==> src/rtl/alu_pkg.sv <==
// alu_pkg -- shared definitions for the shared-ALU controller.
//   ALU_W / RES_W : operand and result widths
//   fn_e          : 2-bit ALU function codes
//   state_e       : controller FSM states
//   wrap_add      : modular index helper used by the round-robin scan
package alu_pkg;

  localparam int ALU_W = 4;
  localparam int RES_W = 8;

  typedef enum logic [1:0] {
    FN_ADD = 2'b00,
    FN_OR  = 2'b01,
    FN_AND = 2'b10,
    FN_CAT = 2'b11
  } fn_e;

  typedef enum logic [1:0] {
    ST_IDLE = 2'b00,
    ST_EXEC = 2'b01,
    ST_RESP = 2'b10
  } state_e;

  // (base + step) mod n, for walking requester indices with wrap-around.
  function automatic int wrap_add(input int base, input int step, input int n);
    return (base + step) % n;
  endfunction

endpackage

==> src/rtl/alu_core.sv <==
// alu_core -- purely combinational 4-bit ALU.
// Ports:
//   a, b   : ALU_W-bit operands
//   fn     : function code (add / or-reduce / and-reduce / concatenate)
//   result : RES_W-bit result
module alu_core
  import alu_pkg::*;
(
  input  logic [ALU_W-1:0] a,
  input  logic [ALU_W-1:0] b,
  input  fn_e              fn,
  output logic [RES_W-1:0] result
);

  // One extra bit keeps the carry of the unsigned add.
  logic [ALU_W:0] sum;

  assign sum = {1'b0, a} + {1'b0, b};

  always_comb begin
    result = '0;
    unique case (fn)
      FN_ADD: result = {{(RES_W-ALU_W-1){1'b0}}, sum};
      FN_OR:  result = {{(RES_W-1){1'b0}}, (|a) | (|b)};
      FN_AND: result = {{(RES_W-1){1'b0}}, (&a) & (&b)};
      FN_CAT: result = {a, b};
    endcase
  end

endmodule

==> src/rtl/alu_share_ctrl.sv <==
// alu_share_ctrl -- shares one ALU between NUM_REQ requesters.
// A round-robin arbiter picks a requester in IDLE and latches its operands,
// EXEC registers the ALU output, RESP pulses Ack to the owner for one cycle.
// Ports:
//   Clock, Reset_b : clock (rising edge), asynchronous active-low reset
//   Req            : per-requester level request
//   A_in, B_in     : packed 4-bit operands, requester i at [4i+3:4i]
//   Func_in        : packed 2-bit function codes, requester i at [2i+1:2i]
//   Ack            : one-hot, one-cycle completion pulse
//   Result         : result of the last completed operation
//   GrantId        : index of the current / last owner
//   Busy           : high while an operation is in EXEC or RESP
//   OpCount        : number of completed operations, wrapping
module alu_share_ctrl
  import alu_pkg::*;
#(
  parameter  int NUM_REQ = 2,
  parameter  int CNT_W   = 8,
  localparam int ID_W    = $clog2(NUM_REQ)
) (
  input  logic                     Clock,
  input  logic                     Reset_b,
  input  logic [NUM_REQ-1:0]       Req,
  input  logic [ALU_W*NUM_REQ-1:0] A_in,
  input  logic [ALU_W*NUM_REQ-1:0] B_in,
  input  logic [2*NUM_REQ-1:0]     Func_in,
  output logic [NUM_REQ-1:0]       Ack,
  output logic [RES_W-1:0]         Result,
  output logic [ID_W-1:0]          GrantId,
  output logic                     Busy,
  output logic [CNT_W-1:0]         OpCount
);

  state_e             state_reg;
  state_e             state_next;
  logic [ID_W-1:0]    ptr_reg;
  logic [ID_W-1:0]    grant_reg;
  logic [ALU_W-1:0]   a_reg;
  logic [ALU_W-1:0]   b_reg;
  fn_e                fn_reg;
  logic [RES_W-1:0]   result_reg;
  logic [CNT_W-1:0]   count_reg;

  logic [ALU_W-1:0]   a_arr  [NUM_REQ];
  logic [ALU_W-1:0]   b_arr  [NUM_REQ];
  fn_e                fn_arr [NUM_REQ];

  logic               win_valid;
  logic [ID_W-1:0]    win_idx;
  logic [ID_W-1:0]    cand_idx;
  logic [RES_W-1:0]   alu_out;

  // Unpack the per-requester fields and decode the one-hot Ack.
  generate
    for (genvar gi = 0; gi < NUM_REQ; gi++) begin : g_req
      assign a_arr[gi]  = A_in[ALU_W*gi +: ALU_W];
      assign b_arr[gi]  = B_in[ALU_W*gi +: ALU_W];
      assign fn_arr[gi] = fn_e'(Func_in[2*gi +: 2]);
      assign Ack[gi]    = (state_reg == ST_RESP) && (grant_reg == ID_W'(gi));
    end
  endgenerate

  // Round-robin: scan from the requester after the last owner, with wrap,
  // and take the first one asserting Req.
  always_comb begin
    win_valid = 1'b0;
    win_idx   = '0;
    cand_idx  = '0;
    for (int k = 1; k <= NUM_REQ; k++) begin
      cand_idx = ID_W'(wrap_add(int'(ptr_reg), k, NUM_REQ));
      if (!win_valid && Req[cand_idx]) begin
        win_valid = 1'b1;
        win_idx   = cand_idx;
      end
    end
  end

  alu_core u_alu (
    .a      (a_reg),
    .b      (b_reg),
    .fn     (fn_reg),
    .result (alu_out)
  );

  always_comb begin
    state_next = state_reg;
    case (state_reg)
      ST_IDLE: if (win_valid) state_next = ST_EXEC;
      ST_EXEC: state_next = ST_RESP;
      ST_RESP: state_next = ST_IDLE;
      default: state_next = ST_IDLE;
    endcase
  end

  always_ff @(posedge Clock or negedge Reset_b) begin
    if (!Reset_b) begin
      state_reg  <= ST_IDLE;
      // Pointer starts at the last index so requester 0 is scanned first.
      ptr_reg    <= ID_W'(NUM_REQ - 1);
      grant_reg  <= '0;
      a_reg      <= '0;
      b_reg      <= '0;
      fn_reg     <= FN_ADD;
      result_reg <= '0;
      count_reg  <= '0;
    end else begin
      state_reg <= state_next;
      case (state_reg)
        ST_IDLE: begin
          if (win_valid) begin
            grant_reg <= win_idx;
            a_reg     <= a_arr[win_idx];
            b_reg     <= b_arr[win_idx];
            fn_reg    <= fn_arr[win_idx];
          end
        end
        ST_EXEC: result_reg <= alu_out;
        ST_RESP: begin
          ptr_reg   <= grant_reg;
          count_reg <= count_reg + CNT_W'(1);
        end
        default: ;
      endcase
    end
  end

  assign Result  = result_reg;
  assign GrantId = grant_reg;
  assign Busy    = (state_reg != ST_IDLE);
  assign OpCount = count_reg;

endmodule

==> config.mk <==
export PLATFORM = asap7
export DESIGN_NAME = alu_share_ctrl
export DESIGN_NICKNAME = d
export VERILOG_FILES = /design/src/rtl/alu_pkg.sv /design/src/rtl/alu_core.sv /design/src/rtl/alu_share_ctrl.sv
export SDC_FILE = /design/constraint.sdc
export NUM_CORES = 1
export LEC_CHECK = 0
export ABC_AREA = 1
export ABC_CLOCK_PERIOD_IN_PS = 660
export BUFFER_PORTS_ARGS = -buffer_cell BUFx2_ASAP7_75t_R
export CAP_MARGIN = 20
export CORE_ASPECT_RATIO = 1.25
export CORE_MARGIN = 1
export CORE_UTILIZATION = 50
export CORNER = WC
export CTS_CLUSTER_DIAMETER = 40
export CTS_CLUSTER_SIZE = 25
export DETAILED_ROUTE_END_ITERATION = 8
export MAX_ROUTING_LAYER = M5
export PLACE_DENSITY = 0.75
export SETUP_SLACK_MARGIN = 40.0
export SYNTH_ARGS = -nofsm -noshare
export SYNTH_HDL_FRONTEND = slang
export SYNTH_SLANG_ARGS = --single-unit
==> constraint.sdc <==
# times in ps, capacitances in fF
create_clock -name Clock -period 660 [get_ports Clock]
set_clock_uncertainty 20 [all_clocks]
set_input_delay 99 -clock Clock [delete_from_list [all_inputs] [get_ports Clock]]
set_output_delay 99 -clock Clock [all_outputs]
set_load 2 [all_outputs]
==> asap7_excerpts/config.mk <==
# Some lines of asap7/config.mk
# The design's config.mk overrides what is set with ?=.
export DONT_USE_CELLS          = *x1p*_ASAP7* *xp*_ASAP7*
export DONT_USE_CELLS          += SDF* ICG*
export PLACE_DENSITY ?= 0.60
export MIN_ROUTING_LAYER       ?= M2
export MIN_CLK_ROUTING_LAYER   ?= M4
export MAX_ROUTING_LAYER       ?= M7
==> asap7_excerpts/tech.lef <==
# Some lines of asap7/lef/asap7_tech_1x_201209.lef
LAYER M1
  TYPE ROUTING ;
  DIRECTION VERTICAL ;
  PITCH 0.036 ;
  WIDTH 0.018 ;
END M1
LAYER M2
  TYPE ROUTING ;
  DIRECTION HORIZONTAL ;
  WIDTH 0.018 ;
  PITCH 0.045 0.036 ;
END M2
LAYER M3
  TYPE ROUTING ;
  DIRECTION VERTICAL ;
  PITCH 0.036 ;
  WIDTH 0.018 ;
END M3
LAYER M4
  TYPE ROUTING ;
  DIRECTION HORIZONTAL ;
  PITCH 0.048 ;
  WIDTH 0.024 ;
END M4
LAYER M5
  TYPE ROUTING ;
  DIRECTION VERTICAL ;
  PITCH 0.048 ;
  WIDTH 0.024 ;
END M5
LAYER M6
  TYPE ROUTING ;
  DIRECTION HORIZONTAL ;
  PITCH 0.064 ;
  WIDTH 0.032 ;
END M6
LAYER M7
  TYPE ROUTING ;
  DIRECTION VERTICAL ;
  PITCH 0.064 ;
  WIDTH 0.032 ;
  TYPE ROUTING ;
  DIRECTION VERTICAL ;
END M7
# Some lines of asap7/lef/asap7sc7p5t_28_R_1x_220121a.lef
SITE asap7sc7p5t
  CLASS CORE ;
  SIZE 0.054 BY 0.270 ;
END asap7sc7p5t
==> asap7_excerpts/setRC.tcl <==
# Some lines of asap7/setRC.tcl
# Resistance in kohm and capacitance in fF, per um of wire. Final timing uses extracted values instead.
set_layer_rc -layer M2 -resistance 4.62311E-02 -capacitance 1.84542E-01
set_layer_rc -layer M3 -resistance 3.63251E-02 -capacitance 1.53955E-01
set_layer_rc -layer M4 -resistance 2.03083E-02 -capacitance 1.89434E-01
set_layer_rc -layer M5 -resistance 1.93005E-02 -capacitance 1.71593E-01
set_layer_rc -layer M6 -resistance 1.18619E-02 -capacitance 1.76146E-01
set_layer_rc -layer M7 -resistance 1.25311E-02 -capacitance 1.47030E-01
set_wire_rc -signal -resistance 3.23151E-02 -capacitance 1.73323E-01
set_wire_rc -clock -resistance 5.13971E-02 -capacitance 1.44549E-01
==> asap7_excerpts/cells.lib <==
/* Parts of the Liberty data used for synthesis and timing (excerpt, values as in the source).
   Cells: for some kinds of gate, the type with the most instances after synthesis of the first run.
   Some cells of the worst setup path after layout of the first run are included. Some of that
   path's arcs have their delay table, in full. Where several tables fit an arc's edges, the slowest
   sets its delay; tables that set no delay on this path are left out. Further tables are examples,
   with their first few index points only. All files have the units and conditions of the first.
   Other cells, attributes and tables are omitted. */
/* asap7/lib/NLDM/asap7sc7p5t_AO_RVT_SS_nldm_211120.lib.gz */
library (asap7sc7p5t_AO_RVT_SS_nldm_211120) {
  delay_model : table_lookup;
  capacitive_load_unit (1,ff);
  leakage_power_unit : "1pW";
  time_unit : "1ps";
  voltage_unit : "1V";
  nom_temperature : 100;
  nom_voltage : 0.63;
  operating_conditions (PVT_0P63V_100C) {
    process : 1;
    temperature : 100;
    voltage : 0.63;
  }
  cell (AO21x1_ASAP7_75t_R) {
    area : 0.08748;
    leakage_power () {
      value : 1595.57;
    }
    pin (Y) {
      direction : output;
      function : "(A1 * A2) + (B)";
      max_capacitance : 46.08;
    }
    pin (A1) {
      direction : input;
      capacitance : 0.514506;
    }
    pin (A2) {
      direction : input;
      capacitance : 0.528252;
    }
    pin (B) {
      direction : input;
      capacitance : 0.529141;
    }
  }
}
/* asap7/lib/NLDM/asap7sc7p5t_INVBUF_RVT_SS_nldm_220122.lib.gz */
library (asap7sc7p5t_INVBUF_RVT_SS_nldm_211120) {
  lu_table_template (delay_template_7x7_x1) {
    variable_1 : input_net_transition;
    variable_2 : total_output_net_capacitance;
  }
  cell (INVx1_ASAP7_75t_R) {
    area : 0.04374;
    leakage_power () {
      value : 707.158;
    }
    pin (Y) {
      direction : output;
      function : "!A";
      max_capacitance : 46.08;
    }
    pin (A) {
      direction : input;
      capacitance : 0.578766;
    }
  }
  cell (INVx2_ASAP7_75t_R) {
    area : 0.05832;
    pin (Y) {
      direction : output;
      function : "!A";
      max_capacitance : 92.16;
      timing () {
        related_pin : "A";
        timing_sense : negative_unate;
        timing_type : combinational;
        cell_fall (delay_template_7x7_x1) {
          index_1 ("5, 10, 20, 40, 80, 160, 320");
          index_2 ("1.44, 2.88, 5.76, 11.52, 23.04, 46.08, 92.16");
          values ( \
            "7.64839, 11.1772, 18.1694, 32.1173, 59.9632, 115.725, 227.122", \
            "9.46342, 13.0007, 20.0403, 33.9318, 61.8148, 117.44, 228.859", \
            "12.669, 16.7959, 23.8112, 37.7325, 65.6073, 121.241, 232.515", \
            "17.0873, 22.8326, 31.5101, 45.5291, 73.4547, 129.268, 240.304", \
            "23.0666, 31.2309, 43.3065, 60.842, 88.9141, 143.928, 254.577", \
            "31.041, 42.288, 59.2652, 84.1483, 119.386, 175.811, 286.956", \
            "41.5641, 57.5085, 81.2322, 115.708, 165.692, 236.708, 349.171" \
          );
        }
      }
    }
    pin (A) {
      direction : input;
      capacitance : 1.10936;
    }
  }
}
/* asap7/lib/NLDM/asap7sc7p5t_OA_RVT_SS_nldm_211120.lib.gz */
library (asap7sc7p5t_OA_RVT_SS_nldm_211120) {
  lu_table_template (delay_template_7x7_x1) {
    variable_1 : input_net_transition;
    variable_2 : total_output_net_capacitance;
  }
  cell (OAI21x1_ASAP7_75t_R) {
    area : 0.11664;
    pin (Y) {
      direction : output;
      function : "(!A1 * !A2) + (!B)";
      max_capacitance : 46.08;
      timing () {
        related_pin : "B";
        timing_sense : negative_unate;
        timing_type : combinational;
        when : "(!A1 * A2)";
        cell_rise (delay_template_7x7_x1) {
          index_1 ("5, 10, 20, 40, 80, 160, 320");
          index_2 ("0.72, 1.44, 2.88, 5.76, 11.52, 23.04, 46.08");
          values ( \
            "8.19309, 10.6471, 15.4318, 24.8415, 43.4322, 80.3532, 154.138", \
            "10.0021, 12.4443, 17.2734, 26.6699, 45.2691, 82.1106, 155.905", \
            "13.127, 16.0985, 20.9088, 30.3401, 48.9148, 85.7386, 159.617", \
            "17.3281, 21.4782, 27.9025, 37.7898, 56.5249, 93.3597, 166.807", \
            "22.5273, 28.4069, 37.5461, 51.2348, 71.7405, 108.416, 181.954", \
            "29.4795, 37.3772, 49.853, 68.9782, 97.3954, 139.059, 212.137", \
            "37.8437, 48.1842, 65.2948, 91.8773, 131.752, 189.849, 273.82" \
          );
        }
      }
    }
    pin (A1) {
      direction : input;
      capacitance : 1.02824;
    }
    pin (A2) {
      direction : input;
      capacitance : 0.874367;
    }
    pin (B) {
      direction : input;
      capacitance : 1.16756;
    }
  }
}
/* asap7/lib/NLDM/asap7sc7p5t_SEQ_RVT_SS_nldm_220123.lib */
library (asap7sc7p5t_SEQ_RVT_SS_nldm_220123) {
  power_lut_template (passive_power_template_7x1) {
    variable_1 : input_transition_time;
  }
  cell (DFFASRHQNx1_ASAP7_75t_R) {
    area : 0.37908;
    leakage_power () {
      value : 4004.39;
    }
    pin (QN) {
      direction : output;
      function : "IQN";
      max_capacitance : 46.08;
    }
    pin (CLK) {
      direction : input;
      capacitance : 0.433982;
      internal_power () {
        when : "(!D * !RESETN * !SETN * !QN)";
        rise_power (passive_power_template_7x1) {
          index_1 ("5, 10, 20");
          values ( \
            "0.212268, 0.210696, 0.208206" \
          );
        }
      }
    }
    pin (D) {
      direction : input;
      capacitance : 0.527811;
    }
    pin (RESETN) {
      direction : input;
      capacitance : 0.704025;
    }
    pin (SETN) {
      direction : input;
      capacitance : 1.02641;
    }
    ff (IQN,IQNN) {
      clear : "!SETN";
      clocked_on : "CLK";
      next_state : "!D";
      preset : "!RESETN";
    }
  }
}
/* asap7/lib/NLDM/asap7sc7p5t_SIMPLE_RVT_SS_nldm_211120.lib.gz */
library (asap7sc7p5t_SIMPLE_RVT_SS_nldm_211120) {
  lu_table_template (delay_template_7x7_x1) {
    variable_1 : input_net_transition;
    variable_2 : total_output_net_capacitance;
  }
  cell (NOR2x1_ASAP7_75t_R) {
    area : 0.08748;
    pin (Y) {
      direction : output;
      function : "(!A * !B)";
      max_capacitance : 46.08;
      timing () {
        related_pin : "B";
        timing_sense : negative_unate;
        timing_type : combinational;
        cell_rise (delay_template_7x7_x1) {
          index_1 ("5, 10, 20, 40, 80, 160, 320");
          index_2 ("0.72, 1.44, 2.88, 5.76, 11.52, 23.04, 46.08");
          values ( \
            "12.1889, 16.9342, 26.1668, 44.5129, 81.1016, 154.208, 300.317", \
            "13.4956, 18.2622, 27.5688, 45.9378, 82.7083, 155.675, 301.895", \
            "16.5138, 21.2471, 30.6211, 48.9933, 85.4895, 158.619, 304.702", \
            "20.4932, 26.8619, 36.9603, 55.316, 91.9271, 164.929, 310.919", \
            "25.4163, 33.7926, 47.462, 68.3238, 104.858, 177.894, 323.032", \
            "30.898, 42.3245, 60.5409, 88.2329, 130.883, 203.894, 349.498", \
            "36.5327, 51.5052, 75.9461, 112.316, 169.817, 256.109, 400.973" \
          );
        }
      }
    }
    pin (A) {
      direction : input;
      capacitance : 0.940205;
    }
    pin (B) {
      direction : input;
      capacitance : 0.955654;
    }
  }
}
[Yosys cells after proc, flatten, opt, wreduce, memory -nomap -nowiden]
Cells that the tools add are included.
Word-level totals
  bits in registers: 30
  latch bits: 0
  bits in writable memories: 0
  bits in read-only memories: 0
  logic and storage cells: 57
  memories: 0
Cells by class
  add/subtract/negate cells: 4
  multiply operators: 0
  divide/modulo/power cells: 0
  magnitude comparators: 3
  equality and inequality tests: 6
  shift operators: 0
  muxes and demuxes: 20
  bitwise gates (word level): 4
  reduce and logical (&&, ||, !) cells: 12
Operators by type and width (count)
  8-bit one-hot mux with 4 select lines: 1
  4-bit two-way mux: 6
  8-bit by 1-bit adder with 8-bit output, second input constant: 1
  1-bit two-way mux: 8
  2-bit two-way mux: 4
  4-bit AND reduction: 2
  4-bit OR reduction: 2
  2-bit == test, second input constant: 3
  4-bit by 4-bit adder with 5-bit output: 1
  2-bit by 1-bit == test with 1-bit output, second input constant: 2
  2-bit logical NOT: 2
  1-bit by 2-bit < comparator with 1-bit output, second input constant: 2
  2-bit one-hot mux with 2 select lines: 1
  1-bit logical AND: 3
  1-bit adder, second input constant: 2
  2-bit >= comparator, second input constant: 1
  2-bit inequality test, second input constant: 1
  1-bit NOT with 2-bit output: 1
  2-bit AND reduction: 1
  2-bit nonzero test: 1
  1-bit AND: 1
  1-bit logical NOT: 1
  1-bit NOT: 1
  1-bit bitwise OR: 1

[Longest topological paths before layout]
Gate-level depths: netlist of the first run.
  depth after elaboration: 11
  gate-level depth with buffers: 8

[Modules after synthesis]
A second synthesis of the first run with hierarchy kept.
Unflattened totals
  cells, all modules: 207
  area, all modules: 27.031 µm²
By module, submodules not included
  alu_share_ctrl: instances 1, cells an instance 161, area an instance 22.701 µm²
  alu_core: instances 1, cells an instance 46, area an instance 4.330 µm²

[Worst setup path after synthesis of the first run]
Ideal clock, no wire load.
  kind: register to register
  start point: register state_reg[0]
  end point: register count_reg[5] (netlist: OpCount[5])
  setup time: 38.4 ps
  arrival: 320.2 ps
  setup slack: 281.4 ps
  cell stages (with the launch flop): 7
  period minus slack after synthesis: 378.6 ps
  cells stage by stage: DFFASRHQNx1 -> INVx2 -> NOR2x2 -> AND3x4 -> AND3x4 -> NAND2x2 -> XOR2x1
On the way
  word-level cells in the longest chain between the ends: 1
RTL lines
  from (decl): line alu_share_ctrl.sv:34  | state_e state_reg;
  from (signal assigned): line alu_share_ctrl.sv:107  | state_reg <= state_next;
  2-bit == test: line alu_share_ctrl.sv:108  | case (state_reg)
  to (signal assigned): line alu_share_ctrl.sv:120  | count_reg <= count_reg + CNT_W'(1);
  to (decl): line alu_share_ctrl.sv:42  | logic [CNT_W-1:0] count_reg;
No other way between the ends.
A chain may end at the register's enable or synchronous reset.

[Worst setup path in the final report of the first run]
  start point: register state_reg[1]
  end point: register result_reg[6] (netlist: Result[6])
On the way
  word-level cells in the longest chain between the ends: 1
RTL lines
  2-bit by 1-bit == test with 1-bit output: line alu_share_ctrl.sv:108
  to (signal assigned): line alu_share_ctrl.sv:117  | ST_EXEC: result_reg <= alu_out;
  to (decl): line alu_share_ctrl.sv:41  | logic [RES_W-1:0] result_reg;
No other way between the ends.

[Cells and area after synthesis of the first run, for the excerpt's cell types]
Instances and area
  INVx1: count 37, total area 1.618 µm²
  DFFASRHQNx1: count 30, total area 11.372 µm²
  AO21x1: count 20, total area 1.750 µm²
  NOR2x1: count 14, total area 1.225 µm²
  OAI21x1: count 7, total area 0.816 µm²
  INVx2: count 5, total area 0.292 µm²
  types not in the excerpt (23): count 74, total area 8.967 µm²
  all cells: count 187, total area 26.040 µm²

[Cell delays on the worst setup path of the routed design of the first run]
With extracted wires. A load is pins plus wire; the timer also models wire resistance, so a delay can differ from the table's value at that load.
Start of the path
  kind: register to register
  clock arrival at the launching flip-flop: 73.7 ps
Arcs
  DFFASRHQNx1: timing arc CLK to QN, edges rise to rise, wire delay to the input 0.0 ps, input slew 43.5 ps, output load 5.10 fF, arc delay 127.4 ps
  INVx2: timing arc A to Y, edges rise to fall, wire delay to the input 0.6 ps, input slew 95.3 ps, output load 3.36 fF, arc delay 35.4 ps
  NOR2x1: timing arc B to Y, edges fall to rise, wire delay to the input 0.2 ps, input slew 39.5 ps, output load 10.09 fF, arc delay 81.0 ps
  INVx1: timing arc A to Y, edges rise to fall, wire delay to the input 3.1 ps, input slew 162.0 ps, output load 4.27 fF, arc delay 72.2 ps
  OR3x1: timing arc A to Y, edges fall to fall, wire delay to the input 0.2 ps, input slew 84.9 ps, output load 1.22 fF, arc delay 63.1 ps
  OAI21x1: timing arc B to Y, edges fall to rise, wire delay to the input 0.1 ps, input slew 25.7 ps, output load 0.60 fF, arc delay 13.8 ps
At the end point
  arrival: 470.7 ps
  required time: 677.5 ps
  setup slack: 206.8 ps

==> summary.json, run 1 <==
{
  "run_status": {
    "status": "finished, final reports clean"
  },
  "power_and_ir_drop": {
    "ir_worst_vdd_uv": 1437,
    "pwr_density_cell_mw_per_mm2": 7658,
    "leakage_nw": 294.7,
    "p_total_mw": 0.2494
  },
  "worst_setup_path": {
    "critical_path.startpoint": "state_reg[1]",
    "path_type_of_the_worst_setup_path": "register to register",
    "crit_arrival_ps": 471,
    "critPathMaxFanout": 13,
    "critical_path.reg2reg.startpoint": "state_reg[1]",
    "critical_path_end_type": "register",
    "worstSetupStartpointType": "register",
    "worst_path_max_delay_cell": "DFFASRHQNx1_ASAP7_75t_R",
    "critical_path_buf_inv_count": 2,
    "cp_max_stage_delay_ps": 127,
    "cp_cell_sequence": "INVx2 -> NOR2x1 -> INVx1 -> OR3x1 -> OAI21x1",
    "worstPathRequired_ps": 678,
    "cpLargestDelayFamily": "simple AND/OR/NAND/NOR gates"
  },
  "synth": {
    "synth-warning-count": 1,
    "synth_top_cells_by_area": "DFFASRHQNx1_ASAP7_75t_R 44%, AO21x1_ASAP7_75t_R 6.7%, INVx1_ASAP7_75t_R 6.2%",
    "synth-seq-cells": 30,
    "post_synth_inst_count": 187,
    "syn_area_um2": 26.04,
    "synth.top_cell.area_share_pct": 43.67,
    "syn_area_per_cell_um2": 0.1393,
    "largest_area_contributor_in_the_synthesized_netlist": "DFFASRHQNx1_ASAP7_75t_R",
    "synth_cell_types": 29,
    "seq_total_area_yosys_pct": 43.67
  },
  "floorplanning": {
    "die_width_um": 8.454,
    "rows": 29,
    "die_h_um": 10.07,
    "die-area_um2": 85.11,
    "placeableCoreArea_um2": 50.32,
    "initial_utilization_pct": 51.75,
    "floorplan.io_pins": 44
  },
  "drt": {
    "dr.first_iter.drc_count": 40,
    "wire_per_inst_um": 1.340,
    "vias_per_cell": 5.592,
    "num_vias": 1795,
    "route.antenna.remaining_nets": 0,
    "route.detailed.drc": 0,
    "first_pass_iteration_count_of_the_detailed_router": 3,
    "wirelength_um": 430
  },
  "place": {
    "detailed_place.area_um2": 31.76,
    "detailedPlace.worstSlack_ps": 217.8,
    "dp.final_hpwl_um": 350.6,
    "number_of_placed_cells_counting_well_taps": 313,
    "io_buffer_count": 43,
    "placer_congestion": 0.5401
  },
  "cts": {
    "cts_clk_pin_slew_worst_paths_ps": 46,
    "cts_root_buf": "BUFx2_ASAP7_75t_R",
    "clock_tree.buffer_depth": 2,
    "maximum_level_of_the_cts_h_tree": 2,
    "cts_setup_buffers": 0,
    "cts_tree": "done",
    "clock-sinks": 30,
    "clk_latency_ps": 75,
    "numCtsBuffers": 5,
    "cts.repair.resized": 0,
    "ctsHoldBuffers": 0
  },
  "sta": {
    "tns_ps": 0,
    "timing.slew.headroom_pct": 35.64,
    "period_needed_ps": 453.2,
    "holdWs_ps": 28.22,
    "final-setup-viol-count": 0,
    "final.period_utilization_pct": 68.66,
    "timing.final.ws_setup_ps": 206.8,
    "worstMarginPinSlew_ps": 206.0,
    "setup_repair_after_global_routing_missed_its_margin": "no",
    "final_max_slew_viol_count": 0,
    "hold_violations": 0,
    "timing.fmax_ghz": 2.207
  },
  "global_routing": {
    "globalRouteOverflowTotal": 0,
    "grt_pass1_wl_um": 742,
    "global_route.usage.total_pct": 9.045,
    "grt_start_max_net_pins": 31,
    "grt_pass1_vias": 1780
  },
  "cells_and_area": {
    "layout.cells.most_common": "BUFx2_ASAP7_75t_R",
    "instances_no_fill": 321,
    "num_antenna_cells": 0,
    "finish.utilization_pct": 64.73,
    "share_of_post_route_cells_with_drive_strength_above_1_pct": 34.22,
    "post-route-cell-area_um2": 32.57,
    "final_nets": 287,
    "layout.cells.most_common_list": "49 x BUFx2_ASAP7_75t_R, 37 x INVx1_ASAP7_75t_R, 30 x DFFASRHQNx1_ASAP7_75t_R, 30 x TIEHIx1_ASAP7_75t_R, 20 x AO21x1_ASAP7_75t_R",
    "layout-area-overhead-vs-synth_pct": 25.08
  },
  "min_path": {
    "hold_path_startpoint": "Func_in[2]",
    "timing.hold.worst.class": "primary input to register"
  },
  "job": {
    "cap_violations": 0
  }
}
synthesized netlist by cell type:
cell type and instances:
INVx1_ASAP7_75t_R 37, DFFASRHQNx1_ASAP7_75t_R 30, AO21x1_ASAP7_75t_R 20, NOR2x1_ASAP7_75t_R 14, OA21x2_ASAP7_75t_R 9, NAND2x1_ASAP7_75t_R 7
OAI21x1_ASAP7_75t_R 7, AND3x1_ASAP7_75t_R 6, OA211x2_ASAP7_75t_R 6, OA22x2_ASAP7_75t_R 6, AOI21x1_ASAP7_75t_R 5, INVx2_ASAP7_75t_R 5
OR3x1_ASAP7_75t_R 5, XOR2x2_ASAP7_75t_R 5, OAI22x1_ASAP7_75t_R 4, AND2x2_ASAP7_75t_R 2, AND3x4_ASAP7_75t_R 2, AOI22x1_ASAP7_75t_R 2
BUFx2_ASAP7_75t_R 2, NAND2x2_ASAP7_75t_R 2, NOR3x1_ASAP7_75t_R 2, XOR2x1_ASAP7_75t_R 2, BUFx3_ASAP7_75t_R 1, BUFx6f_ASAP7_75t_R 1
FAx1_ASAP7_75t_R 1, NAND3x1_ASAP7_75t_R 1, NOR2x2_ASAP7_75t_R 1, TIEHIx1_ASAP7_75t_R 1, XNOR2x2_ASAP7_75t_R 1
area by class of cell:
type                    instances  area [um2]
clock buffers                   8      0.8165
fillers                       297       17.74
inverters                      42       1.910
multi-input cells             110       12.33
flip-flops and latches         30       11.37
well taps                      58       1.691
tie cells                      30       1.312
repair buffers                 43       3.135
worst paths after layout:
check                      depth (start not counted)  slack [ps]   endpoint
hold reg to reg                                    1          64  Result[6]
setup reg to reg                                   5         207  Result[6]
min in group asynchronous                          1          32   b_reg[2]
hold / removal                                     3          28  fn_reg[0]
setup / recovery                                   5         207  Result[6]
max in group asynchronous                          1         485    ptr_reg
report_power, final:
part	leakage [nW]	total, mW	internal [mW]	switching, mW
Clock	13.2	0.0298	0.0161	0.0137
Sequential	69.8	0.0872	0.0684	0.0188
Combinational	212	0.132	0.0612	0.0710
Total	295	0.249	0.146	0.103
logic make-up (layout without fill, tap and decap cells):
group | after synthesis | in the layout | synth area share (%)
buffers and inverters | 46 | 93 | 8.791
AOI/OAI and AO/OA | 59 | 59 | 25.03
other | 1 | 30 | 0.1680
DFF | 30 | 30 | 43.67
xor gates and xnor gates | 8 | 8 | 5.039
and+or+nand+nor | 42 | 42 | 16.52
adders and majority gates | 1 | 1 | 0.7839
per-layer routing:
layer	wire, um	track usage [%]
M6	0	-
M7	0	-
M4	32	2.757
M3	217	14.05
M5	16	2.718
M2	164	14.45
worst reg2reg max path, stage delays in order (launching register included):
cell	delay, ps
DFFASRHQNx1_ASAP7_75t_R	127
INVx2_ASAP7_75t_R	36
NOR2x1_ASAP7_75t_R	81
INVx1_ASAP7_75t_R	75
OR3x1_ASAP7_75t_R	63
OAI21x1_ASAP7_75t_R	14
Power figures use the tool's default switching activity.
==> run 2, diff against run 1 <==
--- a/config.mk
+++ b/config.mk
@@ -6,7 +6,7 @@
 export NUM_CORES = 1
 export LEC_CHECK = 0
 export ABC_AREA = 1
-export ABC_CLOCK_PERIOD_IN_PS = 660
+export ABC_CLOCK_PERIOD_IN_PS = 380
 export BUFFER_PORTS_ARGS = -buffer_cell BUFx2_ASAP7_75t_R
 export CAP_MARGIN = 20
 export CORE_ASPECT_RATIO = 1.25
@@ -17,7 +17,7 @@
 export CTS_CLUSTER_SIZE = 25
 export DETAILED_ROUTE_END_ITERATION = 8
 export MAX_ROUTING_LAYER = M5
-export PLACE_DENSITY = 0.75
+export PLACE_DENSITY = 0.78
 export SETUP_SLACK_MARGIN = 40.0
 export SYNTH_ARGS = -nofsm -noshare
 export SYNTH_HDL_FRONTEND = slang
==> constraint.sdc (replaced) <==
# times in ps, capacitances in fF
create_clock -name Clock -period 380 [get_ports Clock]
set_clock_uncertainty 20 [all_clocks]
set_input_delay 57 -clock Clock [delete_from_list [all_inputs] [get_ports Clock]]
set_output_delay 57 -clock Clock [all_outputs]
set_load 2 [all_outputs]
==> run 2 against run 1 <==
Combinational power up 140%. Global-route usage up 1.6 points. Register-to-register slack worse by 190 ps. Power up 110%. Setup slack worse by 190 ps. Sequential cell count unchanged. Core utilization up 9.9 points. Sequential share of layout area down 4.6 points. Wire length up 18%. Non-clock buffer count up 53. First-iteration DRC count up 30%. Critical endpoint is now Ack[1]. Largest cell class unchanged.
==> summary.json, run 2 (synthesis gave the netlist of run 1 again) <==
{
  "run_status": {
    "status": {"value": "finished, final reports clean", "change": "unchanged"}
  },
  "global_routing": {
    "grt_pass1_vias": {"value": 1972, "change": "was 1780"},
    "global_route.usage.total": {"value": 10.62, "unit": "%", "change": "was 9.045%"},
    "globalRouteOverflowTotal": {"value": 0, "change": "unchanged"},
    "grt_pass1_wl": {"value": 866, "unit": "um", "change": "was 742 um"},
    "grt_start_max_net_pins": {"value": 19, "change": "was 31"}
  },
  "job": {
    "cap_violations": {"value": 0, "change": "unchanged"}
  },
  "power_and_ir_drop": {
    "intPower": {"value": 0.3088, "unit": "mW", "change": "was 0.1457 mW"},
    "pwr_density_cell": {"value": 13680, "unit": "mW/mm2", "change": "was 7658 mW/mm2"},
    "leakage": {"value": 386.8, "unit": "nW", "change": "was 294.7 nW"},
    "fraction_of_power_consumed_by_combinational_cells": {"value": 61.9, "unit": "%", "change": "was 53.1%"},
    "ir_worst_vdd": {"value": 2984, "unit": "uV", "change": "was 1437 uV"},
    "share_seq_of_total_power": {"value": 27.8, "unit": "%", "change": "was 35.0%"},
    "switchingPower": {"value": 0.2041, "unit": "mW", "change": "was 0.1035 mW"},
    "p_total": {"value": 0.5132, "unit": "mW", "change": "was 0.2494 mW"},
    "clock_power_share": {"value": 10.2, "unit": "%", "change": "was 11.9%"},
    "p_sw_share": {"value": 39.76, "unit": "%", "change": "was 41.48%"}
  },
  "place": {
    "io_buffer_count": {"value": 43, "change": "unchanged"},
    "dp.final_hpwl": {"value": 386.8, "unit": "um", "change": "was 350.6 um"},
    "placer_congestion": {"value": 0.5578, "change": "was 0.5401"}
  },
  "worst_setup_path": {
    "critical_path.reg2reg.startpoint": {"value": "a_reg[0]", "change": "was state_reg[1]"},
    "critPathMaxFanout": {"value": 3, "change": "was 13"},
    "reg2regPathDepth": {"value": 7, "change": "was 5"},
    "worstSetupStartpointType": {"value": "register", "change": "unchanged"},
    "critical_path.startpoint": {"value": "state_reg[1]", "change": "unchanged"},
    "worstPathRequired": {"value": 303, "unit": "ps", "change": "was 678 ps"},
    "worst_r2r_endpoint": {"value": "Result[4]", "change": "was Result[6]"},
    "critical_path_end_type": {"value": "primary output", "change": "was register"},
    "path_type_of_the_worst_setup_path": {"value": "register to primary output", "change": "was register to register"},
    "crit_arrival": {"value": 285, "unit": "ps", "change": "was 471 ps"},
    "critPathCapture": {"value": "Ack[1]", "change": "was Result[6]"},
    "ff2ff_setup_slack": {"value": 18, "unit": "ps", "change": "was 207 ps"}
  },
  "drt": {
    "num_vias": {"value": 2052, "change": "was 1795"},
    "route.detailed.drc": {"value": 0, "change": "unchanged"},
    "wire_per_inst": {"value": 1.355, "unit": "um", "change": "was 1.340 um"},
    "route.m3.wl": {"value": 267, "unit": "um", "change": "was 217 um"},
    "first_pass_iteration_count_of_the_detailed_router": {"value": 3, "change": "unchanged"},
    "route.antenna.remaining_nets": {"value": 0, "change": "unchanged"},
    "dr.first_iter.drc_count": {"value": 52, "change": "was 40"},
    "m2_length": {"value": 178, "unit": "um", "change": "was 164 um"},
    "dr_wl_m4": {"value": 40, "unit": "um", "change": "was 32 um"},
    "vias_per_cell": {"value": 5.472, "change": "was 5.592"},
    "wirelength": {"value": 508, "unit": "um", "change": "was 430 um"}
  },
  "min_path": {
    "timing.hold.worst_path_depth": {"value": 4, "change": "was 3"},
    "timing.hold.worst.class": {"value": "primary input to register", "change": "unchanged"}
  },
  "cts": {
    "cts_root_buf": {"value": "BUFx2_ASAP7_75t_R", "change": "unchanged"},
    "cts_clk_pin_slew_worst_paths": {"value": 47, "unit": "ps", "change": "was 46 ps"},
    "cts_tree": {"value": "done", "change": "unchanged"},
    "maximum_level_of_the_cts_h_tree": {"value": 2, "change": "unchanged"},
    "clock-sinks": {"value": 30, "change": "unchanged"},
    "clk_latency": {"value": 74, "unit": "ps", "change": "was 75 ps"},
    "clock_tree.buffer_depth": {"value": 2, "change": "unchanged"},
    "numCtsBuffers": {"value": 5, "change": "unchanged"}
  },
  "sta": {
    "final_max_slew_viol_count": {"value": 0, "change": "unchanged"},
    "final.period_utilization_pct": 95.39,
    "timing.fmax_ghz": 2.759,
    "tns": {"value": 0, "unit": "ps", "change": "unchanged"},
    "hold_violations": {"value": 0, "change": "unchanged"},
    "worstMarginPinSlew": {"value": 124.9, "unit": "ps", "change": "was 206.0 ps"},
    "period_needed_ps": 362.5,
    "setup_repair_after_global_routing_missed_its_margin": {"value": "yes", "change": "was no"},
    "timing.slew.headroom": {"value": 60.97, "unit": "%", "change": "was 35.64%"},
    "final-setup-viol-count": {"value": 0, "change": "unchanged"}
  },
  "floorplanning": {
    "rows": {"value": 29, "change": "unchanged"},
    "placeableCoreArea": {"value": 50.32, "unit": "um2", "change": "unchanged"},
    "floorplan.io_pins": {"value": 44, "change": "unchanged"},
    "die-area": {"value": 85.11, "unit": "um2", "change": "unchanged"},
    "die_width": {"value": 8.454, "unit": "um", "change": "unchanged"},
    "initial_utilization": {"value": 51.75, "unit": "%", "change": "unchanged"},
    "die_h": {"value": 10.07, "unit": "um", "change": "unchanged"}
  },
  "cells_and_area": {
    "final_nets": {"value": 341, "change": "was 287"},
    "share_of_post_route_cells_with_drive_strength_above_1": {"value": 48.58, "unit": "%", "change": "was 34.22%"},
    "layout.cells.most_common_list": {"value": "75 x BUFx2_ASAP7_75t_R, 30 x DFFASRHQNx1_ASAP7_75t_R, 30 x TIEHIx1_ASAP7_75t_R, 30 x INVx1_ASAP7_75t_R", "change": "was 49 x BUFx2_ASAP7_75t_R, 37 x INVx1_ASAP7_75t_R, 30 x DFFASRHQNx1_ASAP7_75t_R, 30 x TIEHIx1_ASAP7_75t_R, 20 x AO21x1_ASAP7_75t_R"},
    "n_fill_cell": {"value": 242, "change": "was 297"},
    "layout-area-overhead-vs-synth": {"value": 44.12, "unit": "%", "change": "was 25.08%"},
    "layout.cells.most_common": {"value": "BUFx2_ASAP7_75t_R", "change": "unchanged"},
    "num_antenna_cells": {"value": 0, "change": "unchanged"}
  }
}
run 2: changes by cell type in the layout (fill, tap and decap cells not counted):
cell | previous run | this run
BUFx2_ASAP7_75t_R | 49 | 75
BUFx3_ASAP7_75t_R | 0 | 20
BUFx6f_ASAP7_75t_R | 0 | 6
INVx1_ASAP7_75t_R | 37 | 30
INVx2_ASAP7_75t_R | 5 | 12
INVx3_ASAP7_75t_R | 0 | 1
INVx4_ASAP7_75t_R | 0 | 1
NAND2x1_ASAP7_75t_R | 7 | 5
NAND2x2_ASAP7_75t_R | 2 | 4
NOR2x1_ASAP7_75t_R | 14 | 13
NOR2x2_ASAP7_75t_R | 1 | 2
run 2: critical path: stages (launching register included):
cell and delay (ps):
DFFASRHQNx1_ASAP7_75t_R 109, INVx2_ASAP7_75t_R 24, AND3x1_ASAP7_75t_R 45, BUFx3_ASAP7_75t_R 32
run 2: power by group through the flow:
stage / clock network [mW] / registers [mW] / logic, mW
2_1_floorplan: 0 / 0.150 / 0.197
3_3_place_gp: 0 / 0.148 / 0.253
3_5_place_dp: 0 / 0.149 / 0.255
4_1_cts: 0.0531 / 0.144 / 0.286
5_1_grt: 0.0557 / 0.145 / 0.335
6_report: 0.0525 / 0.143 / 0.318
run 2: cell type report:
cell class	instances	area (um2)	share of cell area (%)
clock inverters	1	0.08748	0.2331
repair buffers	96	7.727	20.59
clock buffers	7	0.7436	1.981
multi-input cells	110	12.51	33.33
repair inverters	1	0.05832	0.1554
tie cells	30	1.312	3.497
flip-flops and latches	30	11.37	30.30
inverters	42	2.027	5.400
well taps	58	1.691	4.507
run 2: worst min-delay path by stage:
stage / start / to / slack [ps]
finish: Func_in[1] / fn_reg[1] / 6
global route: Func_in[1] / fn_reg[1] / 2
CTS: Func_in[1] / fn_reg[1] / 4
detailed placement: Result[2] / Result[2] / 65
global placement: Result[6] / Result[6] / 63
floorplan: Reset_b / ptr_reg / -6
run 2: layer usage:
| metal | vias to the layer above | GRT usage [%] | part of all wire (%) |
|---|---|---|---|
| M1 | 828 | - | - |
| M2 | 1092 | 16.76 | 35 |
| M3 | 106 | 17.52 | 53 |
| M4 | 26 | 2.306 | 7.9 |
| M5 | 0 | 2.974 | 4.5 |
| M6 | 0 | - | 0 |
| M7 | - | - | 0 |
run 2: timing repair:
item	in CTS	in global routing
pin swaps	5	8
setup buffers	14	15
hold buffers	8	0
setup endpoints to repair	29	32
hold endpoints to repair	23	0
gates resized for setup	22	16
cloned	1	0
run 2: through the flow:
stage | setup WS (ps) | std cells | hold WS [ps] | util, % | area, um2
floorplan | 1.480 | 216 | -5.842 | - | 27.40
global placement | 26.63 | 329 | 63.02 | 65.52 | 32.97
detailed placement | 21.23 | 329 | 64.95 | 65.52 | 32.97
CTS | 14.90 | 360 | 3.555 | 71.52 | 35.98
global route | 1.901 | 375 | 2.051 | 74.59 | 37.53
finish | 17.53 | 375 | 5.817 | 74.59 | 37.53
==> run 3, diff against run 2 <==
--- a/config.mk
+++ b/config.mk
@@ -5,19 +5,18 @@
 export SDC_FILE = /design/constraint.sdc
 export NUM_CORES = 1
 export LEC_CHECK = 0
-export ABC_AREA = 1
 export ABC_CLOCK_PERIOD_IN_PS = 380
 export BUFFER_PORTS_ARGS = -buffer_cell BUFx2_ASAP7_75t_R
 export CAP_MARGIN = 20
 export CORE_ASPECT_RATIO = 1.25
 export CORE_MARGIN = 1
-export CORE_UTILIZATION = 50
+export CORE_UTILIZATION = 49
 export CORNER = WC
 export CTS_CLUSTER_DIAMETER = 40
 export CTS_CLUSTER_SIZE = 25
 export DETAILED_ROUTE_END_ITERATION = 8
 export MAX_ROUTING_LAYER = M5
-export PLACE_DENSITY = 0.78
+export PLACE_DENSITY = 0.77
 export SETUP_SLACK_MARGIN = 40.0
 export SYNTH_ARGS = -nofsm -noshare
 export SYNTH_HDL_FRONTEND = slang
==> run 3 against run 2 <==
The run now ends with negative setup slack unresolved. Core utilization down 2.5 points. Combinational power shrank 3%. Non-clock buffer count rose by 1. Clock power decreased by 20%. Final cell count down 8.5%. Worst hold slack better by 1.0 ps. Synthesized area shrank 2.4%. Via count down 5.9%. Maximum frequency down 7.7%. First-iteration DRC count fell by 56%. Count of clock-buffer cells in the layout is 1 lower. Critical path type is now register to register. Critical endpoint is now Result[4].
==> summary.json, run 3 <==
{
  "sta": {
    "worstMarginPinSlew": {"value": 181.8, "unit": "ps", "change": "was 124.9 ps"},
    "final_max_slew_viol_count": {"value": 0, "change": "unchanged"},
    "final.period_utilization": {"value": 103.3, "unit": "%", "change": "was 95.39%"},
    "setup_repair_after_global_routing_missed_its_margin": {"value": "yes", "change": "unchanged"},
    "timing.final.ws_setup": {"value": -12.69, "unit": "ps", "change": "was 17.53 ps"},
    "timing.slew.headroom": {"value": 43.19, "unit": "%", "change": "was 60.97%"},
    "tns": {"value": -38.94, "unit": "ps", "change": "was 0 ps"},
    "period_needed": {"value": 392.7, "unit": "ps", "change": "was 362.5 ps"},
    "hold_violations": {"value": 0, "change": "unchanged"},
    "timing.fmax": {"value": 2.547, "unit": "GHz", "change": "was 2.759 GHz"},
    "final-setup-viol-count": {"value": 5, "change": "was 0"}
  },
  "cts": {
    "numCtsBuffers": {"value": 5, "change": "unchanged"},
    "clock-sinks": {"value": 30, "change": "unchanged"},
    "cts_root_buf": {"value": "BUFx2_ASAP7_75t_R", "change": "unchanged"},
    "cts_tree": {"value": "done", "change": "unchanged"},
    "clk_latency": {"value": 74, "unit": "ps", "change": "about the same"},
    "cts_clk_pin_slew_worst_paths": {"value": 44, "unit": "ps", "change": "was 47 ps"},
    "maximum_level_of_the_cts_h_tree": {"value": 2, "change": "unchanged"},
    "clock_tree.buffer_depth": {"value": 2, "change": "unchanged"}
  },
  "cells_and_area": {
    "layout.cells.most_common_list": {"value": "82 x BUFx2_ASAP7_75t_R, 30 x DFFASRHQNx1_ASAP7_75t_R, 30 x TIEHIx1_ASAP7_75t_R", "change": "was 75 x BUFx2_ASAP7_75t_R, 30 x DFFASRHQNx1_ASAP7_75t_R, 30 x TIEHIx1_ASAP7_75t_R, 30 x INVx1_ASAP7_75t_R"},
    "n_fill_cell": {"value": 255, "change": "was 242"},
    "finish.utilization": {"value": 72.09, "unit": "%", "change": "was 74.59%"},
    "share_of_post_route_cells_with_drive_strength_above_1": {"value": 51.23, "unit": "%", "change": "was 48.58%"},
    "final_nets": {"value": 310, "change": "was 341"},
    "layout-area-overhead-vs-synth": {"value": 41.54, "unit": "%", "change": "was 44.12%"},
    "layout.cells.most_common": {"value": "BUFx2_ASAP7_75t_R", "change": "unchanged"},
    "num_antenna_cells": {"value": 0, "change": "unchanged"}
  },
  "drt": {
    "route.detailed.drc": {"value": 0, "change": "unchanged"},
    "num_vias": {"value": 1930, "change": "was 2052"},
    "first_pass_iteration_count_of_the_detailed_router": {"value": 3, "change": "unchanged"},
    "route.antenna.remaining_nets": {"value": 0, "change": "unchanged"},
    "wirelength": {"value": 479, "unit": "um", "change": "was 508 um"},
    "wire_per_inst": {"value": 1.397, "unit": "um", "change": "was 1.355 um"},
    "dr.first_iter.drc_count": {"value": 23, "change": "was 52"},
    "vias_per_cell": {"value": 5.627, "change": "was 5.472"}
  },
  "synth": {
    "synthFlopType": {"value": "DFFASRHQNx1_ASAP7_75t_R", "change": "unchanged"},
    "synth.most_common_cell": {"value": "DFFASRHQNx1_ASAP7_75t_R", "change": "was INVx1_ASAP7_75t_R"},
    "synth-warning-count": {"value": 1, "change": "unchanged"},
    "synth_top_cells_by_area": {"value": "DFFASRHQNx1_ASAP7_75t_R 45%, AOI211x1_ASAP7_75t_R 6.9%, AOI21x1_ASAP7_75t_R 6.4%", "change": "was DFFASRHQNx1_ASAP7_75t_R 44%, AO21x1_ASAP7_75t_R 6.7%, INVx1_ASAP7_75t_R 6.2%"},
    "synth.top_cells.by_count": {"value": "30 x DFFASRHQNx1_ASAP7_75t_R, 24 x INVx1_ASAP7_75t_R, 14 x AOI21x1_ASAP7_75t_R, 14 x OA211x2_ASAP7_75t_R, 12 x BUFx2_ASAP7_75t_R", "change": "was 37 x INVx1_ASAP7_75t_R, 30 x DFFASRHQNx1_ASAP7_75t_R, 20 x AO21x1_ASAP7_75t_R, 14 x NOR2x1_ASAP7_75t_R, 9 x OA21x2_ASAP7_75t_R"},
    "syn_area_per_cell": {"value": 0.1540, "unit": "um2", "change": "was 0.1393 um2"},
    "seq_total_area_yosys": {"value": 44.75, "unit": "%", "change": "was 43.67%"},
    "synth_cell_types": {"value": 31, "change": "was 29"},
    "postSynth.asyncResetShare": {"value": 100.0, "unit": "%", "change": "unchanged"},
    "syn_area": {"value": 25.41, "unit": "um2", "change": "was 26.04 um2"},
    "post_synth_inst_count": {"value": 165, "change": "was 187"},
    "synth.top_cell.area_share": {"value": 44.75, "unit": "%", "change": "was 43.67%"},
    "largest_area_contributor_in_the_synthesized_netlist": {"value": "DFFASRHQNx1_ASAP7_75t_R", "change": "unchanged"},
    "synth-seq-cells": {"value": 30, "change": "unchanged"}
  },
  "floorplanning": {
    "die_h": {"value": 10.05, "unit": "um", "change": "was 10.07 um"},
    "floorplan.io_pins": {"value": 44, "change": "unchanged"},
    "initial_utilization": {"value": 50.94, "unit": "%", "change": "was 51.75%"},
    "rows": {"value": 29, "change": "unchanged"},
    "die-area": {"value": 84.84, "unit": "um2", "change": "was 85.11 um2"},
    "die_width": {"value": 8.441, "unit": "um", "change": "was 8.454 um"},
    "placeableCoreArea": {"value": 49.89, "unit": "um2", "change": "was 50.32 um2"}
  },
  "worst_setup_path": {
    "worstSetupStartpointType": {"value": "register", "change": "unchanged"},
    "crit_arrival": {"value": 417, "unit": "ps", "change": "was 285 ps"},
    "worstPathRequired": {"value": 405, "unit": "ps", "change": "was 303 ps"},
    "path_type_of_the_worst_setup_path": {"value": "register to register", "change": "was register to primary output"},
    "critical_path_end_type": {"value": "register", "change": "was primary output"},
    "critPathMaxFanout": {"value": 2, "change": "was 3"}
  },
  "global_routing": {
    "globalRouteOverflowTotal": {"value": 0, "change": "unchanged"},
    "global_route.usage.total": {"value": 9.864, "unit": "%", "change": "was 10.62%"},
    "grt_pass1_vias": {"value": 1829, "change": "was 1972"},
    "grt_pass1_wl": {"value": 796, "unit": "um", "change": "was 866 um"},
    "grt_start_max_net_pins": {"value": 29, "change": "was 19"}
  },
  "job": {
    "cap_violations": {"value": 0, "change": "unchanged"}
  },
  "power_and_ir_drop": {
    "ir_worst_vdd": {"value": 2595, "unit": "uV", "change": "was 2984 uV"},
    "leakage": {"value": 354.5, "unit": "nW", "change": "was 386.8 nW"},
    "pwr_density_cell": {"value": 13820, "unit": "mW/mm2", "change": "was 13680 mW/mm2"}
  },
  "run_status": {
    "status": {"value": "finished with violations", "change": "was finished, final reports clean"},
    "violations": "negative setup slack"
  },
  "place": {
    "placer_congestion": {"value": 0.5845, "change": "was 0.5578"},
    "dp.final_hpwl": {"value": 354.2, "unit": "um", "change": "was 386.8 um"},
    "io_buffer_count": {"value": 43, "change": "unchanged"}
  },
  "min_path": {
    "timing.hold.worst.class": {"value": "primary input to asynchronous set/reset pin", "change": "was primary input to register"}
  }
}
run 3: changes by cell type in the layout (fill, tap and decap cells not counted), moves of 9 or more:
cell                  previous run  this run
AO21x1_ASAP7_75t_R              20         1
AOI211x1_ASAP7_75t_R             0        10
AOI21x1_ASAP7_75t_R              5        14
INVx1_ASAP7_75t_R               30        19
NOR2x1_ASAP7_75t_R              13         3
run 3: layer usage:
metal  vias up  wire length, um  GRT usage, %
M4          18               53         3.128
M1         775                -             -
M2        1025              152         14.82
M6           0                0             -
M7           -                0             -
M5           0               17         3.487
M3         112              255         15.56
run 3: where the power goes:
part | switching [mW] | internal [mW] | leakage, nW
sequential | 0.0273 | 0.121 | 70.8
clock | 0.0235 | 0.0182 | 9.08
combinational | 0.145 | 0.161 | 275
run 3: metrics by stage:
step	hold WS [ps]	worst slack, ps	total power, mW	std cells	cell area [um2]
6_report	6.846	-12.69	0.4970	343	35.97
5_1_grt	8.229	-23.13	0.5196	343	35.97
4_1_cts	7.769	-12.31	0.4803	335	34.96
3_5_place_dp	64.16	-6.612	0.4088	304	32.11
3_3_place_gp	62.88	-3.084	0.4052	304	32.11
2_1_floorplan	-5.842	-37.66	0.3529	194	26.75
run 3: path summary, 6_finish.rpt:
kind / startpoint / to / slack, ps / cells after the start
setup / recovery: b_reg[0] / Result[4] / -13 / 6
min in group Clock: A_in[0] / a_reg[0] / 19 / 4
setup reg to reg: b_reg[0] / Result[4] / -13 / 6
max in group asynchronous: Reset_b / OpCount[4] / 216 / 3
hold / removal: Reset_b / GrantId / 7 / 2
hold reg to reg: Result[1] / Result[1] / 61 / 1
run 3: worst max-delay path, cell delays in order (launching register included):
cell and delay (ps):
DFFASRHQNx1_ASAP7_75t_R 104, NOR2x1_ASAP7_75t_R 33, FAx1_ASAP7_75t_R 43, MAJx2_ASAP7_75t_R 53, MAJx2_ASAP7_75t_R 42, OA211x2_ASAP7_75t_R 50
AOI21x1_ASAP7_75t_R 20
run 3: layout make-up:
type | instances | area, um2 | area share [%]
clock buffers | 6 | 0.5395 | 1.500
clock inverters | 1 | 0.07290 | 0.2027
inverters | 26 | 1.298 | 3.608
well taps | 58 | 1.691 | 4.702
tie cells | 30 | 1.312 | 3.648
flip-flops and latches | 30 | 11.37 | 31.62
repair buffers | 97 | 7.771 | 21.61
multi-input cells | 95 | 11.91 | 33.12
run 3: timing repair:
item | 4_1_cts | 5_1_grt
setup endpoints to repair | 25 | 27
pin swaps | 5 | 12
hold endpoints to repair | 36 | 0
resized for setup | 14 | 13
hold buffers | 11 | 0
setup buffers | 13 | 8
run 3: cell families after synthesis:
family,count (synthesis),share of synthesized area (%)
AO/OA/AOI/OAI,52,27.14
XOR/XNOR,10,6.426
adder cells (fa/ha/maj),3,1.836
buffers and inverters,39,8.721
flip-flops,30,44.75
other,1,0.1721
AND/OR/NAND/NOR,30,10.96
